===== src/rtl/burst_enable_gen_pkg.sv =====
// Shared types and default widths for the burst enable generator.
package burst_enable_gen_pkg;
   localparam int DIV_WIDTH_DEF = 8;
   localparam int LEN_WIDTH_DEF = 8;

   typedef enum logic [1:0] {
      ST_IDLE = 2'd0,
      ST_RUN  = 2'd1,
      ST_DONE = 2'd2
   } state_e;
endpackage


===== src/rtl/burst_enable_gen_strobe_prescaler.sv =====
// Reloadable down-counter that sets the spacing between enable strobes.
module strobe_prescaler #(
   parameter int DIV_WIDTH = 8
) (
   input  logic                 clk_i,
   input  logic                 rst_i,
   input  logic                 load_i,
   input  logic                 run_i,
   input  logic [DIV_WIDTH-1:0] div_i,
   output logic                 tick_o
);
   logic [DIV_WIDTH-1:0] div_q, div_d;
   logic [DIV_WIDTH-1:0] div_cnt_q, div_cnt_d;

   always_ff @(posedge clk_i) begin
      if (rst_i) begin
         div_q     <= '0;
         div_cnt_q <= '0;
      end else begin
         div_q     <= div_d;
         div_cnt_q <= div_cnt_d;
      end
   end

   always_comb begin
      div_d     = div_q;
      div_cnt_d = div_cnt_q;
      if (load_i) begin
         div_d     = div_i;
         div_cnt_d = div_i;
      end else if (run_i) begin
         div_cnt_d = (div_cnt_q == '0) ? div_q : div_cnt_q - 1'b1;
      end
   end

   // Registered-only decode: no input reaches the strobe combinationally.
   assign tick_o = run_i && (div_cnt_q == '0);
endmodule


===== src/rtl/burst_enable_gen.sv =====
// Emits LEN single-cycle enable strobes spaced DIV+1 cycles apart, then a DONE pulse.
//   state   | meaning
//   ST_IDLE | waiting for START
//   ST_RUN  | issuing strobes, rem counts what is left
//   ST_DONE | one-cycle completion pulse
module burst_enable_gen
   import burst_enable_gen_pkg::*;
#(
   parameter int DIV_WIDTH = DIV_WIDTH_DEF,
   parameter int LEN_WIDTH = LEN_WIDTH_DEF
) (
   input  logic                 CLK,
   input  logic                 RESET,
   input  logic                 START,
   input  logic [DIV_WIDTH-1:0] DIV,
   input  logic [LEN_WIDTH-1:0] LEN,
   input  logic                 ABORT,
   output logic                 EN,
   output logic                 BUSY,
   output logic                 DONE,
   output logic [LEN_WIDTH-1:0] REMAIN
);
   state_e               state_q, state_d;
   logic [LEN_WIDTH-1:0] rem_q, rem_d;
   logic                 load, run, tick;

   assign load = (state_q == ST_IDLE) && START && !ABORT;
   assign run  = (state_q == ST_RUN);

   strobe_prescaler #(.DIV_WIDTH(DIV_WIDTH)) u_prescaler (
      .clk_i  (CLK),
      .rst_i  (RESET),
      .load_i (load),
      .run_i  (run),
      .div_i  (DIV),
      .tick_o (tick)
   );

   always_ff @(posedge CLK) begin
      if (RESET) begin
         state_q <= ST_IDLE;
         rem_q   <= '0;
      end else begin
         state_q <= state_d;
         rem_q   <= rem_d;
      end
   end

   always_comb begin
      state_d = state_q;
      rem_d   = rem_q;
      case (state_q)
         ST_IDLE: begin
            if (load) begin
               rem_d   = LEN;
               state_d = (LEN == '0) ? ST_DONE : ST_RUN;
            end
         end
         ST_RUN: begin
            // The strobe decoded this cycle still goes out on abort.
            if (ABORT) begin
               state_d = ST_IDLE;
               rem_d   = '0;
            end else if (tick) begin
               rem_d = rem_q - 1'b1;
               if (rem_q == LEN_WIDTH'(1)) state_d = ST_DONE;
            end
         end
         ST_DONE: state_d = ST_IDLE;
         default: state_d = ST_IDLE;
      endcase
   end

   assign EN     = tick;
   assign BUSY   = (state_q == ST_RUN) || (state_q == ST_DONE);
   assign DONE   = (state_q == ST_DONE);
   assign REMAIN = rem_q;
endmodule


===== config.mk =====
export PLATFORM = asap7
export DESIGN_NAME = burst_enable_gen
export DESIGN_NICKNAME = d
export VERILOG_FILES = /design/src/rtl/burst_enable_gen_pkg.sv /design/src/rtl/burst_enable_gen_strobe_prescaler.sv /design/src/rtl/burst_enable_gen.sv
export SDC_FILE = /design/constraint.sdc
export NUM_CORES = 1
export LEC_CHECK = 0
export ABC_AREA = 1
export BUFFER_PORTS_ARGS = -buffer_cell BUFx3_ASAP7_75t_R
export CORE_MARGIN = 1
export CORE_UTILIZATION = 40
export CORNER = BC
export CTS_BUF_LIST = BUFx2_ASAP7_75t_R BUFx4_ASAP7_75t_R BUFx8_ASAP7_75t_R
export DETAILED_ROUTE_END_ITERATION = 16
export PLACE_DENSITY = 0.67
export SLEW_MARGIN = 15
export SYNTH_ARGS = -nofsm -noshare
export SYNTH_HDL_FRONTEND = slang
export SYNTH_HIERARCHICAL = 1
export SYNTH_MINIMUM_KEEP_SIZE = 0
export SYNTH_SLANG_ARGS = --single-unit

===== constraint.sdc =====
# times in ps, capacitances in fF
create_clock -name CLK -period 237 [get_ports CLK]
set_clock_uncertainty 20 [all_clocks]
set_input_delay 35.55 -clock CLK [delete_from_list [all_inputs] [get_ports CLK]]
set_output_delay 35.55 -clock CLK [all_outputs]
set_load 2 [all_outputs]

# [Yosys cells after proc, flatten, opt, wreduce, memory -nomap -nowiden]
# Cells that the tools add are included.
[totals] register_bits=26 inputBits=20 output_inout_bits=11 word_cells=37
[classes] reduce_logical=12 n_addsub=2 n_eq_ne=6 muxes=13
[op_table] cell="two-way mux 8 bit" count=6
[op_table] cell="zero test 8 bit" count=2
[op_table] cell="case mux 8 bit (2 select lines)" count=1
[op_table] cell="subtractor 8 x 1 -> 8 bit, second input constant" count=2
[op_table] cell="two-way mux 2 bit" count=5
[op_table] cell="== test 8 x 1 -> 1 bit, second input constant" count=1
[op_table] cell="inequality test 3 bit, second input constant" count=2
[op_table] cell="AND reduction 3 bit" count=2
[op_table] cell="case mux 2 bit (2 select lines)" count=1
[op_table] cell="nonzero test 2 bit" count=2
[op_table] cell="logical AND 1 bit" count=3
[op_table] cell="== test 2 x 1 -> 1 bit, second input constant" count=1
[op_table] cell="== test 2 bit, second input constant" count=1
[op_table] cell="zero test 2 bit" count=1
[op_table] cell="inequality test 2 bit, second input constant" count=1
[op_table] cell="zero test 1 bit" count=1
[op_table] cell="logical OR 1 bit" count=1

# [Logic depth before layout (Yosys ltp)]
# Gate-level depths: netlist (run 1).
[logic_depth] word_depth=5 mapped_depth=10 depth_no_buf=10

# [By module]
# The synthesis (run 1) kept the hierarchy.
[modules_own_cells] module="strobe_prescaler" seq_area_each_um2=4.666 cells_per_inst=118 area_per_inst_um2=14.842 instances=1
[modules_own_cells] module="burst_enable_gen" seq_area_each_um2=2.916 cells_per_inst=125 area_per_inst_um2=13.909 instances=1

# [Least setup slack after synthesis (run 1)]
# No wires, ideal clock.
[synth_timing] path_kind="reg2reg" start="reg state_q[1]" end="reg rem_q[0], in the netlist REMAIN[0]" t_required_ps=205.9 path_buffers=0 setup_slack_ps=-1.8 arrival_time_ps=207.7 synth_period_minus_slack_ps=238.8 setup_time_ps=11.1 path_stages_with_launch=9 cell_sequence="DFFHQNx1 > INVx1 > NOR2x1 > AND4x2 > NOR2x2 > NOR2x2 > INVx3 > NAND2x1 > AOI21x1"
[synth_via] elab_cells_between_ends=10 cone_classes="3 x eq/ne; 1 x mux; 6 x reduce/logical"
[synth_rtl] element="from (decl)" line_no="burst_enable_gen.sv:23" rtl="state_e state_q, state_d;"
[synth_rtl] element="from (signal assigned)" line_no="burst_enable_gen.sv:44" rtl="state_q <= state_d;"
[synth_rtl] element="== test 2 x 1 -> 1 bit" line_no="burst_enable_gen.sv:28" rtl="assign run = (state_q == ST_RUN);"
[synth_rtl] element="named net run" line_no="burst_enable_gen.sv:25" rtl="logic load, run, tick;"
[synth_rtl] element="logical AND 1 bit" line_no="burst_enable_gen_strobe_prescaler.sv:37" rtl="assign tick_o = run_i && (div_cnt_q == '0);"
[synth_rtl] element="named net EN" line_no="burst_enable_gen.sv:18" rtl="output logic EN,"
[synth_rtl] element="inequality test 3 bit (no source line)"
[synth_rtl] element="AND reduction 3 bit (no source line)"
[synth_rtl] element="to (signal assigned)" line_no="burst_enable_gen.sv:45" rtl="rem_q <= rem_d;"
[synth_rtl] element="to (decl)" line_no="burst_enable_gen.sv:24" rtl="logic [LEN_WIDTH-1:0] rem_q, rem_d;"
# The timed path passes the listed nets, and every way through them passes these cells.
# A chain may end at the register's enable or synchronous reset.

# [Final worst setup path (run 1)]
[layout_timing] start="reg u_prescaler.div_cnt_q[0]" end="out EN"
[layout_via] elab_chain_len=2
[layout_rtl] element="from (decl)" line_no="burst_enable_gen_strobe_prescaler.sv:13" rtl="logic [DIV_WIDTH-1:0] div_cnt_q, div_cnt_d;"
[layout_rtl] element="from (signal assigned)" line_no="burst_enable_gen_strobe_prescaler.sv:21" rtl="div_cnt_q <= div_cnt_d;"
[layout_rtl] element="zero test 8 bit" line_no="burst_enable_gen_strobe_prescaler.sv:37"
[layout_rtl] element="logical AND 1 bit" line_no="burst_enable_gen_strobe_prescaler.sv:37"
[layout_rtl] element="to (decl)" line_no="burst_enable_gen.sv:18"
# Every way passes these cells.

==> summary.md, run 1 <==
| Metric | Value |
|---|---|
| Final worst-path cycle share | 96.5% |
| CTS buffer count | 3 |
| Register Area | around 7.6 um2 |
| Clock Tree Root | BUFx2 |
| Final-report hold violation count | 0 |
| Cell at the slowest stage of the critical path | DFFHQNx2 |
| Post-place setup slack | approximately 9 ps |
| Post-Syn Instances | 243 |
| Unrepaired setup endpoints after global routing | false |
| Crit path max fanout | 3 |
| Worst hold path type | primary input to flop |
| Setup TNS | 0 ps |
| R2R Path End | REMAIN[4] |
| Crit path from | u_prescaler/div_cnt_q[0] |
| Placement Cell Area | 33.6 um2 |
| Area of the core | 70.5 um2 |
| Fmax | 4.37 GHz |
| Final Setup Violations | 0 |
| Tmin final | 229 ps |
| Vias per inst | 5.53 |
| CP Data Required Time | between 150 and 200 ps |
| N_diodes | 0 |
| Detailed placement HPWL | 401 um |
| #FFs+latches synth | 26 |
| Synth-to-Final Area Change | 23.7% |
| Port Buffer Count | 30 |
| Synthesized cell area | between 20 and 30 um2 |
| Final Max Tran Viols | 0 |
| Die Area | approximately 110 um2 |
| R2R depth | 10 |
| Critical-path cell list | NAND2x2, NOR2x2, NAND2x1, INVx2, AND4x2, BUFx3 |
| Routed WL | between 400 and 500 um |
| Finished Core Util | 50.4% |
| Reg2Reg Launch Point | u_prescaler/div_cnt_q[1] |
| GR Overflow Total | 0 |
| Initial DRC Count | 11 |
| Synth warnings | 33 |
| Fraction of registers with async set/reset | 0% |
| Fillers | 412 |
| First-pass GRT wire length | 850 um |
| Outcome | complete, no violations |
| H-tree depth | 1 |
| Die X | 10.5 um |
| Starting Density | 40.8% |
| Hold WS | 0.853 ps |
| Worst rel slew slack | slightly above 80% |
| Pin count of the biggest net entering global routing | 17 |
| Nets | 324 |
| Detailed-router iteration count before antenna repair | 2 |
| Gr usage total | 5.92% |
| Vias in the first global route | about 2000 |
| Startpoint types | flop |
| Most frequent cells in the layout | BUFx3, NAND2x1, NOR2x1 |
| CTS tree | done |
| Area taken by multi-input logic gates | 18.8 um2 |
| Crit path DAT | 173 ps |
| DRC | 0 |
| Design Power | 835 uW |
| PwrDens | 23500 nW/um2 |
| Fin worst setup slack | a little over 8 ps |
| CP peak stage delay | 51 ps |
| DIE HEIGHT | 10.5 um |
| Lkg Pwr | 22.5 nW |
| Synth cell types | 32 |
| # clock sinks | 26 |
| PostCTS Resize Cnt | 0 |
| Most used flip-flop cell after synthesis | DFFHQNx1 |
| Final instance area | 35.6 um2 |
| Synthesized Nets | 263 |
| Drt wl/cell | 1.36 um |
| Slew at the pin with the worst max-slew slack | just over 60 ps |
| Fraction of layout cells with a size suffix above 1 | 37.6% |
| Clock latency on the worst-skew pair | 39 ps |
| Worst R2R Setup Slack | 16 ps |
| Post-route non-filler standard cell count | approximately 370 |
| Longest Clk Path Bufs | 2 |
| Critical path capture point type | primary output |
| Placement Rows | 31 |
| Max-cap check violation count | 0 |
| Mapped Avg Cell Area | 0.118 um2 |
| I/O Pins | 31 |
| RePlAce Congestion | 0.529 |
| Path type of the worst setup path | flop to primary output |
| Commonest non-fill, non-tap cell in the layout | BUFx3 |
| Post-synthesis sequential area ratio | 26.4% |
| Placed cells | 339 |
| Crit path capture | EN |
| Routed Antenna Nets | 0 |
| Clock-pin slew on the worst setup and hold paths | around 36 ps |
| IR drop worst, VDD | 4530 uV |
| DR vias | 2020 |
==> Yosys cell counts, types with 3 or more instances <==
library cell	n	area share [%]
AND2x2	9	2.7
AO21x1	5	1.5
AOI21x1	27	11
BUFx2	3	0.76
BUFx3	3	0.91
DFFHQNx1	26	26
INVx1	30	4.6
NAND2x1	39	12
NAND2x2	5	2.5
NOR2x1	35	11
NOR2x2	5	2.5
OA21x2	7	2.5
OAI21x1	19	7.7
OAI22x1	3	1.5
OR2x2	4	1.2
XOR2x2	4	2.2
==> cells by family (layout without fill, tap and decap cells) <==
logic type / Yosys count / count (layout) / synth area share, %
AND/OR/NAND/NOR: 105 / 105 / 35.9
AO/OA/AOI/OAI: 64 / 64 / 25.9
buffers and inverters: 42 / 102 / 8.42
flip-flops: 26 / 26 / 26.4
XOR/XNOR: 6 / 6 / 3.40
==> layout make-up <==
cell class | instances | share of cell area, %
flip-flops and latches | 26 | 21.4
multi-input cells | 175 | 52.9
clock buffers | 3 | 0.615
clock inverters | 1 | 0.205
repair buffers | 65 | 15.4
well taps | 62 | 5.08
inverters | 33 | 4.39
==> worst max-delay path: cells and delay by family, from the launching register on <==
family,cells,cell delay [ps]
DFF,1,51
buffers and inverters,2,23
and+or+nand+nor,4,59
==> routing by layer <==
layer / GRT usage (%) / share of wire (%) / up-vias / wire length (um)
M1: - / - / 882 / -
M2: 12.2 / 39 / 1055 / 194
M3: 12.8 / 51 / 68 / 253
M4: 2.31 / 7.3 / 15 / 36
M5: 1.30 / 2.4 / 0 / 12
M6: 0 / 0 / 0 / 0
M7: 0 / 0 / - / 0
==> sequential cells by signal (all words and copies together), names as in the netlist <==
register,count
REMAIN,8
state_q,2
u_prescaler/div_cnt_q,8
u_prescaler/div_q,8
==> how the worst min path moves through the flow <==
| stage | from | end | cells past startpoint |
|---|---|---|---|
| after CTS | DIV[7] | u_prescaler/div_q[7] | 4 |
| after floorplan | RESET | u_prescaler/div_cnt_q[2] | 2 |
| after detailed placement | u_prescaler/div_q[7] | u_prescaler/div_q[7] | 2 |
| after global routing | DIV[7] | u_prescaler/div_q[7] | 4 |
| after global placement | u_prescaler/div_q[7] | u_prescaler/div_q[7] | 2 |
| final | DIV[7] | u_prescaler/div_q[7] | 4 |
==> power by group <==
| group | internal (mW) | switching (mW) |
|---|---|---|
| Combinational | 0.222 | 0.297 |
| Clock | 0.0200 | 0.0556 |
| Sequential | 0.212 | 0.0285 |
| Total | 0.454 | 0.381 |
==> what timing repair did <==
item                                    in CTS  in global routing
setup buffers                                1                  3
endpoints found under the setup margin       1                  1
hold buffers                                17                  1
pin swaps                                    0                  1
hold endpoints to repair                    17                  1
Power figures use the tool's default switching activity.
==> inputs of run 2 (changes only) <==
--- a/config.mk
+++ b/config.mk
@@ -7,6 +7,7 @@
 export LEC_CHECK = 0
 export ABC_AREA = 1
 export BUFFER_PORTS_ARGS = -buffer_cell BUFx3_ASAP7_75t_R
+export CORE_ASPECT_RATIO = 1.25
 export CORE_MARGIN = 1
 export CORE_UTILIZATION = 40
 export CORNER = BC
==> summary.md, run 2 (synthesis gave the netlist of run 1 again) <==
| Metric | Value |
|---|---|
| PwrDens | 23300 nW/um2 (-0.65%) |
| I/O Pins | 31 (unchanged) |
| CTS buffer count | 3 (unchanged) |
| CTS tree | done |
| Longest Clk Path Bufs | 2 (unchanged) |
| Die Area | 110 um2 (+0.20%) |
| DIE HEIGHT | 11.5 um (+9.6%) |
| Cell at the slowest stage of the critical path | DFFHQNx2 |
| Detailed placement HPWL | 413 um (+3.0%) |
| Critical-path cell list | NAND2x2, NOR2x2, NAND2x1, INVx2, AND4x2, BUFx3 |
| Outcome | complete, no violations |
| Clock latency on the worst-skew pair | 38 ps (about the same) |
| Starting Density | 41.7% (+0.95 points) |
| Worst hold path type | primary input to flop |
| Setup TNS | 0 ps (unchanged) |
| Nets | 316 (-2.5%) |
| GR Overflow Total | 0 (unchanged) |
| Clock Tree Root | BUFx2 |
| Crit path DAT | 174 ps (about the same) |
| Gr usage total | 5.88% (-0.040 points) |
| M3 routed WL | 278 um (+9.9%) |
| Port Buffer Count | 30 (unchanged) |
| Critical path capture point type | primary output |
| Finished Core Util | 50.8% (+0.35 points) |
| Area of the core | 68.9 um2 (-2.3%) |
| Pin count of the biggest net entering global routing | 15 (-2) |
| DRC | 0 (unchanged) |
| Fraction of layout cells with a size suffix above 1 | 35.7% (-1.9 points) |
| Number of buffers and inverters on the critical path | 2 (unchanged) |
| Tmin final | 230 ps (+1.14 ps) |
| RePlAce Congestion | 0.532 (+0.66%) |
| Cell class contributing the biggest share of worst-path delay | simple AND/OR/NAND/NOR gates |
| M2 wire length | 186 um (-4.1%) |
| WL M4 | 25 um (-31%) |
| Slew at the pin with the worst max-slew slack | 58.9 ps (-1.48 ps) |
| Fmax | 4.35 GHz (-0.50%) |
| Startpoint types | flop |
| Path type of the worst setup path | flop to primary output |
| Final-report hold violation count | 0 (unchanged) |
| Final Setup Violations | 0 (unchanged) |
| # clock sinks | 26 (unchanged) |
| Final Max Tran Viols | 0 (unchanged) |
| Commonest non-fill, non-tap cell in the layout | BUFx3 |
| Die X | 9.58 um (-8.5%) |
| DR vias | 1993 (-1.3%) |
| CP peak stage delay | 50 ps (about the same) |
| First-pass GRT wire length | 837 um (-1.5%) |
| Detailed-router iteration count before antenna repair | 2 (unchanged) |
| Unrepaired setup endpoints after global routing | false |
| Drt wl/cell | 1.40 um (+2.7%) |
| IR drop worst, VDD | 4190 uV (-7.4%) |
| Routed Antenna Nets | 0 (unchanged) |
| CP Data Required Time | 181 ps (about the same) |
| Worst rel slew slack | 81.6% (+0.46 points) |
| N_diodes | 0 (unchanged) |
| Max-cap check violation count | 0 (unchanged) |
| H-tree depth | 1 (unchanged) |
| Vias per inst | 5.51 (-0.52%) |
| Routed WL | 505 um (+1.8%) |
| Clock-pin slew on the worst setup and hold paths | 33 ps (-3 ps) |
| Synth-to-Final Area Change | 21.7% |
| Initial DRC Count | 23 (+12) |
| Lkg Pwr | 22.0 nW (-2.4%) |
| Placement Rows | 34 (+9.7%) |
| Most frequent cells in the layout | BUFx3, NAND2x1, NOR2x1 |
| Vias in the first global route | 1999 (-1.4%) |
| Final worst-path cycle share | 97.0% (+0.48 points) |
| Crit path max fanout | 3 (unchanged) |
## run 2: cell count changes in the layout (fill, tap and decap cells not counted)
cell    change
BUFx2       -6
INVx3       -1
BUFx6f      -1
BUFx3       -1
## run 2: worst min-delay path: stages
cell and delay, ps:
BUFx3 9, AND2x2 13, NOR2x1 7, AOI21x1 7
## run 2: routing by layer
| layer | track usage (%) | share of wire, % | vias up |
|---|---|---|---|
| M5 | 1.28 | 3.0 | 0 |
| M1 | - | - | 865 |
| M2 | 11.2 | 37 | 1051 |
| M7 | 0 | 0 | - |
| M3 | 13.5 | 55 | 61 |
| M6 | 0 | 0 | 0 |
| M4 | 2.22 | 5.0 | 16 |
## run 2: final timing paths
kind                                 start                  endpoint  slack [ps]  cells after the start
hold / removal                      DIV[2]  u_prescaler/div_cnt_q[2]           2                      4
hold reg to reg       u_prescaler/div_q[7]      u_prescaler/div_q[7]          28                      2
setup / recovery  u_prescaler/div_cnt_q[0]                        EN           7                      6
setup reg to reg  u_prescaler/div_cnt_q[1]                 REMAIN[3]          15                     10
## run 2: what timing repair did
item                                   CTS  global route
hold buffers                            11             1
gates cloned                             0             0
setup buffers                            1             1
pin swaps                                0             1
setup endpoints to repair                1             1
endpoints found under the hold margin   14             4
resized for setup                        0             0
## run 2: per-stage QoR
step                      instances  instance area, um2  worst slack, ps  hold slack [ps]  power (mW)
final                           362                35.0             7.09             1.54       0.816
after global routing            362                35.0            0.147            0.126       0.846
after CTS                       360                34.8             5.08             1.64       0.818
after detailed placement        345                33.7             10.6             26.4       0.748
after global placement          345                33.7             12.3             26.4       0.746
after floorplan                 243                28.8             1.61             20.4       0.667
## run 2: power by group
part	internal (mW)	switching [mW]
Combinational	0.212	0.296
Sequential	0.211	0.0274
Clock	0.0175	0.0514
## run 2: cell type report
type / instances / area (um2)
multi-input combinational: 175 / 18.8
clock buffer: 3 / 0.219
sequential: 26 / 7.61
timing repair buffer: 57 / 4.81
fill: 376 / 33.9
inverter: 33 / 1.56
tap: 68 / 1.98
